[config.mk]
export PLATFORM = asap7
export DESIGN_NAME = mips_pipeline_hazard
export DESIGN_NICKNAME = d
export VERILOG_FILES = /design/src/rtl/mips_pipeline_hazard.sv
export SDC_FILE = /design/constraint.sdc
export NUM_CORES = 1
export LEC_CHECK = 0
export BUFFER_PORTS_ARGS = -buffer_cell BUFx4_ASAP7_75t_R
export CORE_MARGIN = 1
export CORE_UTILIZATION = 57
export CORNER = WC
export CTS_BUF_LIST = BUFx8_ASAP7_75t_R
export DETAILED_ROUTE_END_ITERATION = 6
export PLACE_DENSITY = 0.83
export SLEW_MARGIN = 20
export SYNTH_ARGS = -nofsm -noshare
export SYNTH_HDL_FRONTEND = slang
export SYNTH_SLANG_ARGS = --single-unit
[constraint.sdc]
# times in ps, capacitances in fF
create_clock -name clock -period 595 [get_ports clock]
set_input_delay 119 -clock clock [delete_from_list [all_inputs] [get_ports clock]]
set_output_delay 119 -clock clock [all_outputs]
set_load 2 [all_outputs]
[src/rtl/mips_pipeline_hazard.sv]
// mips_pipeline_hazard
// Hazard and stall controller for the pc -> reg -> ex -> mem pipeline.
// A scoreboard of STAGES in-flight instructions (entry 0 = EX) is compared
// against the decode-stage source registers to detect RAW hazards. The block
// drives PC/decode enables, bubble insertion, operand forwarding selects,
// branch squash and a whole-pipeline freeze on ext_stall.
//
// Build option: define MIPS_PIPELINE_HAZARD_FORWARD_EN to enable operand
// forwarding from ready scoreboard entries. Without it, forwarding selects
// are tied to 0 and any matching in-flight writer stalls decode until that
// writer retires from the scoreboard.
//
// Handshake: there is no valid/ready pair. id_valid qualifies the decode
// inputs. An instruction is accepted on a rising clock edge exactly when
// id_en is high in that cycle. While id_en is low, the decode stage must hold
// its inputs stable.
//
// dbg_state reports the mode the controller took in the previous cycle:
// 0 = RUN, 1 = HAZ, 2 = FRZ.
module mips_pipeline_hazard #(
    parameter int STAGES   = 3,
    parameter int REG_W    = 5,
    parameter int LOAD_LAT = 2,
    parameter int DELAYED  = 1,
    parameter int SEL_W    = $clog2(STAGES + 1)
) (
    input  logic              clock,
    input  logic              reset_n,
    input  logic              id_valid,
    input  logic [REG_W-1:0]  id_rs,
    input  logic [REG_W-1:0]  id_rt,
    input  logic              id_rs_used,
    input  logic              id_rt_used,
    input  logic              id_wr,
    input  logic [REG_W-1:0]  id_dst,
    input  logic              id_load,
    input  logic              br_taken,
    input  logic              ext_stall,
    output logic              pc_en,
    output logic              id_en,
    output logic              ex_bubble,
    output logic              id_squash,
    output logic [SEL_W-1:0]  fwd_rs_sel,
    output logic [SEL_W-1:0]  fwd_rt_sel,
    output logic [STAGES-1:0] stage_valid,
    output logic [15:0]       stall_cnt,
    output logic [1:0]        dbg_state
);

`ifdef MIPS_PIPELINE_HAZARD_FORWARD_EN
    localparam bit FWD_EN = 1'b1;
`else
    localparam bit FWD_EN = 1'b0;
`endif

    typedef enum logic [1:0] {
        ST_RUN = 2'd0,
        ST_HAZ = 2'd1,
        ST_FRZ = 2'd2
    } state_t;

    state_t state_q, state_d;

    // Scoreboard: entry 0 is the youngest (EX); entry STAGES-1 retires next.
    logic [STAGES-1:0]            sb_valid_q, sb_valid_d;
    logic [STAGES-1:0]            sb_wr_q,    sb_wr_d;
    logic [STAGES-1:0]            sb_load_q,  sb_load_d;
    logic [STAGES-1:0][REG_W-1:0] sb_dst_q,   sb_dst_d;

    logic        pend_br_q, pend_br_d;
    logic [15:0] stall_cnt_q, stall_cnt_d;

    // Per-source winning match and its readiness.
    logic             rs_hit, rt_hit;
    logic [SEL_W-1:0] rs_idx, rt_idx;
    logic             rs_rdy, rt_rdy;
    logic             rs_stall, rt_stall, hazard;
    logic             squash_req, run;

    // Find the youngest in-flight writer of each decode source register.
    always_comb begin
        rs_hit = 1'b0;
        rs_idx = '0;
        rs_rdy = 1'b0;
        rt_hit = 1'b0;
        rt_idx = '0;
        rt_rdy = 1'b0;
        // Iterate oldest to youngest so the lowest-index match overwrites the others.
        for (int i = STAGES - 1; i >= 0; i--) begin
            if (id_valid && id_rs_used && (id_rs != '0) && sb_valid_q[i] &&
                sb_wr_q[i] && (sb_dst_q[i] == id_rs)) begin
                rs_hit = 1'b1;
                rs_idx = SEL_W'(i);
                rs_rdy = !sb_load_q[i] || (i >= LOAD_LAT);
            end
            if (id_valid && id_rt_used && (id_rt != '0) && sb_valid_q[i] &&
                sb_wr_q[i] && (sb_dst_q[i] == id_rt)) begin
                rt_hit = 1'b1;
                rt_idx = SEL_W'(i);
                rt_rdy = !sb_load_q[i] || (i >= LOAD_LAT);
            end
        end
    end

    // Stall decision: without forwarding, any in-flight writer blocks the read.
    always_comb begin
        rs_stall = rs_hit && (!FWD_EN || !rs_rdy);
        rt_stall = rt_hit && (!FWD_EN || !rt_rdy);
        hazard   = rs_stall || rt_stall;
    end

    // Next-state and outputs: freeze beats squash, and squash beats a data stall.
    always_comb begin
        squash_req = (DELAYED == 0) && (br_taken || pend_br_q);
        state_d    = ST_RUN;
        if (ext_stall) begin
            state_d = ST_FRZ;
        end else if (hazard && !squash_req) begin
            state_d = ST_HAZ;
        end
        run        = (state_d == ST_RUN);
        pc_en      = run;
        id_en      = run;
        ex_bubble  = (state_d == ST_HAZ);
        id_squash  = run && squash_req;
        fwd_rs_sel = '0;
        fwd_rt_sel = '0;
        if (FWD_EN && run && rs_hit && rs_rdy) begin
            fwd_rs_sel = rs_idx + SEL_W'(1);
        end
        if (FWD_EN && run && rt_hit && rt_rdy) begin
            fwd_rt_sel = rt_idx + SEL_W'(1);
        end
    end

    // A branch that arrives while decode is blocked is remembered for the first RUN cycle.
    always_comb begin
        pend_br_d = pend_br_q;
        if (state_d == ST_RUN) begin
            pend_br_d = 1'b0;
        end else if (br_taken) begin
            pend_br_d = 1'b1;
        end
    end

    // Hazard-stall counter, saturating; frozen cycles are not counted.
    always_comb begin
        stall_cnt_d = stall_cnt_q;
        if ((state_d == ST_HAZ) && (stall_cnt_q != 16'hFFFF)) begin
            stall_cnt_d = stall_cnt_q + 16'd1;
        end
    end

    // Scoreboard shift: decode instruction or bubble enters entry 0 unless frozen.
    always_comb begin
        sb_valid_d = sb_valid_q;
        sb_wr_d    = sb_wr_q;
        sb_load_d  = sb_load_q;
        sb_dst_d   = sb_dst_q;
        if (state_d != ST_FRZ) begin
            for (int i = STAGES - 1; i > 0; i--) begin
                sb_valid_d[i] = sb_valid_q[i-1];
                sb_wr_d[i]    = sb_wr_q[i-1];
                sb_load_d[i]  = sb_load_q[i-1];
                sb_dst_d[i]   = sb_dst_q[i-1];
            end
            if (state_d == ST_RUN) begin
                // A squashed delay-slot instruction travels as a bubble.
                sb_valid_d[0] = id_valid && !squash_req;
                sb_wr_d[0]    = id_wr;
                sb_load_d[0]  = id_load;
                sb_dst_d[0]   = id_dst;
            end else begin
                sb_valid_d[0] = 1'b0;
                sb_wr_d[0]    = 1'b0;
                sb_load_d[0]  = 1'b0;
                sb_dst_d[0]   = '0;
            end
        end
    end

    // State, scoreboard, pending-branch and counter registers.
    always_ff @(posedge clock or negedge reset_n) begin
        if (!reset_n) begin
            state_q     <= ST_RUN;
            sb_valid_q  <= '0;
            sb_wr_q     <= '0;
            sb_load_q   <= '0;
            sb_dst_q    <= '0;
            pend_br_q   <= 1'b0;
            stall_cnt_q <= 16'd0;
        end else begin
            state_q     <= state_d;
            sb_valid_q  <= sb_valid_d;
            sb_wr_q     <= sb_wr_d;
            sb_load_q   <= sb_load_d;
            sb_dst_q    <= sb_dst_d;
            pend_br_q   <= pend_br_d;
            stall_cnt_q <= stall_cnt_d;
        end
    end

    assign stage_valid = sb_valid_q;
    assign stall_cnt   = stall_cnt_q;
    assign dbg_state   = state_q;

endmodule

# After elaboration in Yosys (flattened, before gate mapping)
# Index checks and enable logic that the tools add are counted.
# totals
reg_bits	39
elab_cells	55
inputBits	24
output_inout_bits	29
# op_classes
n_mux	11
addsub	1
eq_ne	9
reduce_logical	27
# ops
cell	count
== test 5 bit	6
logical AND 1 bit	23
adder 16 x 1 -> 16 bit (second input constant)	1
inequality test 16 bit (second input constant)	1
nonzero test 5 bit	2
two-way mux 1 bit	9
two-way mux 5 bit	1
== test 2 x 1 -> 1 bit (second input constant)	1
logical NOT 2 bit	1
two-way mux 2 bit	1
inequality test 2 bit (second input constant)	1
logical OR 1 bit	1

# Depth between registers and ports, before layout
# logic_depth
ltp_word	13
depth_mapped	8
mapped_depth_nobuf	7

# Worst setup path after synthesis
# Ideal clock, no wire load.
# synth_path
kind	reg-to-output
start	register sb_dst_q[6] in the netlist's numbering
end	output pc_en
slack_ps	13.9
stages_incl_launch_ff	9
arrival_ps	462.1
path_cell_list	DFFASRHQNx1 > XOR2x2 > AND4x1 > AND4x1 > AOI211x1 > OA22x2 > BUFx2 > AND2x2 > BUFx2
# synth_via
elab_chain_cells	8
elab_cells_between_ends	12
# synth_rtl
item	line	source
from (decl)	68	logic [STAGES-1:0][REG_W-1:0] sb_dst_q, sb_dst_d;
from (signal assigned)	197	sb_dst_q <= sb_dst_d;
== test 5 bit (on tied branches)	91, 97	
logical AND 1 bit (on tied branches)	91, 97	
two-way mux 1 bit (on tied branches) (2 in a row)	90, 96	
logical OR 1 bit (*)	109	hazard = rs_stall || rt_stall;
two-way mux 1 bit (*)	118	end else if (hazard && !squash_req) begin
two-way mux 2 bit (*)	116	if (ext_stall) begin
logical NOT 2 bit (*)	121	run = (state_d == ST_RUN);
to (decl)	39	output logic pc_en,
# Every way passes the cells marked *; elsewhere a longest branch is shown, timed or not.

# Final worst setup path
# layout_path
start	register sb_dst_q[11] in the netlist's numbering
end	output pc_en
# layout_via
elab_chain_cells	9
elab_cells_between_ends	14
# layout_rtl
item	line
== test 5 bit (on tied branches)	91, 97
logical AND 1 bit (on tied branches)	91, 97
two-way mux 1 bit	-
two-way mux 1 bit (on tied branches) (2 in a row)	90, 96
logical OR 1 bit (*)	109
two-way mux 1 bit (*)	118
two-way mux 2 bit (*)	116
logical NOT 2 bit (*)	121
# Marks and branches as above.

==> flow_summary.yaml <==
route:
  routed-wl-m4_um: 74
  wirelength_um: 663
  wl_per_cell_um: 1.72
  drcViolationCount: 0
  wl_m3_um: 323
  m2_length_um: 232
  final_antenna_net_count: 0
  via_per_inst: 6.32
  drt_first_pass_iters: 4
  vias: 2434
  drt_iter0_drc: 37
sta:
  finalMaxSlewViolations: 0
  worst_slew_pin_slew_ps: 148
  finClkSkew_ps: 3.72
  fin_crit_sh_pct: 99.4
  timing.final.hold_violations: 0
  fmax_mhz: 1690
  rsz0062_at_grt: "true"
  period_minus_slack_ps: 591
  finalSetupViolations: 0
  relSlewSlack_pct: 53.7
  whs_ps: 72.3
  fin_ws_ps: 3.85
synthesis:
  yosysSeqAreaShare_pct: 43.2
  ys_ff_latch: 39
  yosys_warnings: 1
  synth_cells: 232
  async_flop_share_pct: 100
  ys.flop_type: "DFFASRHQNx1"
  synth_area_um2: 34.2
  yosysMostFrequentCell: "DFFASRHQNx1"
  netlist_top_cells_area: "DFFASRHQNx1, XOR2x2, XNOR2x1, INVx1, XOR2x1"
  synth_top_area_cell: "DFFASRHQNx1"
  synth.distinct_cells: 32
  synth_area_per_cell_um2: 0.147
  synth_top_cell_area_share_pct: 43.2
  synth_commonest_cells: "DFFASRHQNx1, INVx1, NAND2x1"
setup_path:
  worstSetupStartpointType: "flop"
  slowest_delay_ps: 116
  r2r-start: "sb_dst_q[11]$_DFFE_PN0P_"
  cp.arrival_ps: 472
  slowest_stage: "DFFASRHQNx1"
  worstSetupEndpointType: "output pin"
  critPathKind: "reg2out"
  r2r_setup_slack_ps: 33
  worstPathCellList: "AO222x2 > OR4x1 > NOR2x1 > AOI211x1 > OA22x2 > AND2x4 > BUFx6f"
  critPathMaxFanout: 4
  worstPathRequired_ps: 476
  reg2regPathDepth: 9
  r2r_end: "stall_cnt[2]$_DFFE_PN0P_"
clocking:
  cts_root_buffer: "BUFx8"
  cts_tree: "done"
  htreeDepth: 2
  cts_max_path_buffers: 2
  clk_pin_slew_worst_paths_ps: 24
  cts_hold_buffers: 0
  clk_latency_ps: 68
  numCtsBuffers: 5
  cts.sinks: 39
grt:
  grt_pass1_vias: 2337
  grt_start_max_net_pins: 40
  grt_pass1_wl_um: 1070
  overflow: 0
  grt.total_usage_pct: 8.68
cells_and_area:
  drive_gt1_share_pct: 34.3
  syn2layout_area_growth_pct: 27.7
  n_antenna_cell: 0
  postLayoutCoreUtil_pct: 74.9
  final_cells: 385
  fillerInstances: 315
  final_nets: 352
placed_design:
  placedCellCount: 365
  dpl_worst_slack_ps: 11.4
  gp_congestion: 0.569
  port_buffers: 45
  hpwl_um: 489
job:
  drv_cap: 0
power:
  pwr-share-seq_pct: 40.3
  switching_power_mw: 0.0452
  p_per_area_nw_per_um2: 3270
  ir_drop_mv: 1.23
  switching_share_pct: 31.6
  p_int_mw: 0.0972
  clock_power_share_pct: 31.7
  total_power_mw: 0.143
  combPwrFrac_pct: 27.9
  p_leak_nw: 469
floorplanning:
  dieArea_um2: 95.0
  chipHeight_um: 9.75
  core-area_um2: 58.4
  start_util_pct: 58.6
  rows: 28
  boundaryPins: 53
  dieWidth_um: 9.75
hold_path:
  hold_class: "in2async"
outcome:
  status: "complete, no violations"
critical path, delay by kind of cell, from the launching register on:
kind	cells	cell delay, ps
simple gates	3	109
buf+inv	1	27
flops	1	116
compound gates	3	150
state kept, by name, indices dropped and copies added (netlist names):
signal	count
stall_cnt	16
stage_valid	3
sb_dst_q	15
dbg_state	2
sb_wr_q	3
through the flow:
step	area (um^2)	setup TNS, ps
floorplan	36.1	0
global placement	41.5	0
detailed placement	41.5	0
CTS	43.5	-16.8
global route	43.7	-21.3
finish	43.7	0
how the worst max path moves through the flow:
stage	start	to	slack, ps	depth (start not counted)
finish	sb_dst_q[11]$_DFFE_PN0P_	pc_en	4	7
global placement	id_rs[3]	ex_bubble	12	9
global route	sb_dst_q[11]$_DFFE_PN0P_	ex_bubble	-8	8
detailed placement	id_rs[3]	ex_bubble	11	9
floorplan	sb_dst_q[6]$_DFFE_PN0P_	pc_en	14	8
CTS	sb_dst_q[12]$_DFFE_PN0P_	ex_bubble	-8	8
cells in the final DEF (no fill, tap or decap), types with 6 or more instances in the layout:
cell,instances
BUFx2,13
OR2x2,6
OA21x2,11
INVx1,32
NAND2x1,13
AO21x1,8
XOR2x1,8
TIEHIx1,39
AOI21x1,6
AND3x1,10
AND2x2,6
XOR2x2,11
XNOR2x1,10
DFFASRHQNx1,39
OR4x1,10
BUFx4,42
OR3x1,12
NOR2x1,6
power groups by stage:
stage,sequential (mW),clock (mW),combinational [mW]
floorplan,0.0584,0,0.0265
global placement,0.0591,0,0.0364
detailed placement,0.0592,0,0.0368
CTS,0.0576,0.0451,0.0395
global route,0.0580,0.0469,0.0416
finish,0.0576,0.0453,0.0399
layout make-up:
class	count	area, um^2	share of cell area [%]
Clock buffer	5	0.875	2.00
Clock inverter	3	0.190	0.434
Inverter	32	1.41	3.24
Multi-Input combinational cell	145	16.9	38.7
Sequential cell	39	14.8	33.8
Tap cell	56	1.63	3.74
Tie cell	44	1.92	4.40
Timing Repair Buffer	61	5.99	13.7
routing by layer:
layer | track usage [%] | share of wire [%] | up-vias
M4 | 2.53 | 11 | 36
M6 | 0 | 0 | 0
M7 | 0 | 0 | -
M5 | 3.65 | 5.0 | 0
M1 | - | - | 880
M2 | 19.7 | 35 | 1327
M3 | 16.7 | 49 | 191
what timing repair did:
item | in CTS | in global routing
setup endpoints to repair | 3 | 3
endpoints found under the hold margin | 0 | 0
gates resized for setup | 7 | 1
pin swaps | 5 | 5
setup buffers | 9 | 3
kinds of logic (layout without fill, tap and decap cells):
| group | after synthesis | count (layout) | synth area share, % |
|---|---|---|---|
| flops | 39 | 39 | 43.2 |
| compound gates | 36 | 36 | 12.1 |
| buf+inv | 46 | 101 | 7.33 |
| other cells | 2 | 44 | 0.256 |
| simple gates | 75 | 75 | 20.5 |
| xor+xnor | 34 | 34 | 16.7 |
Power figures use the tool's default switching activity.
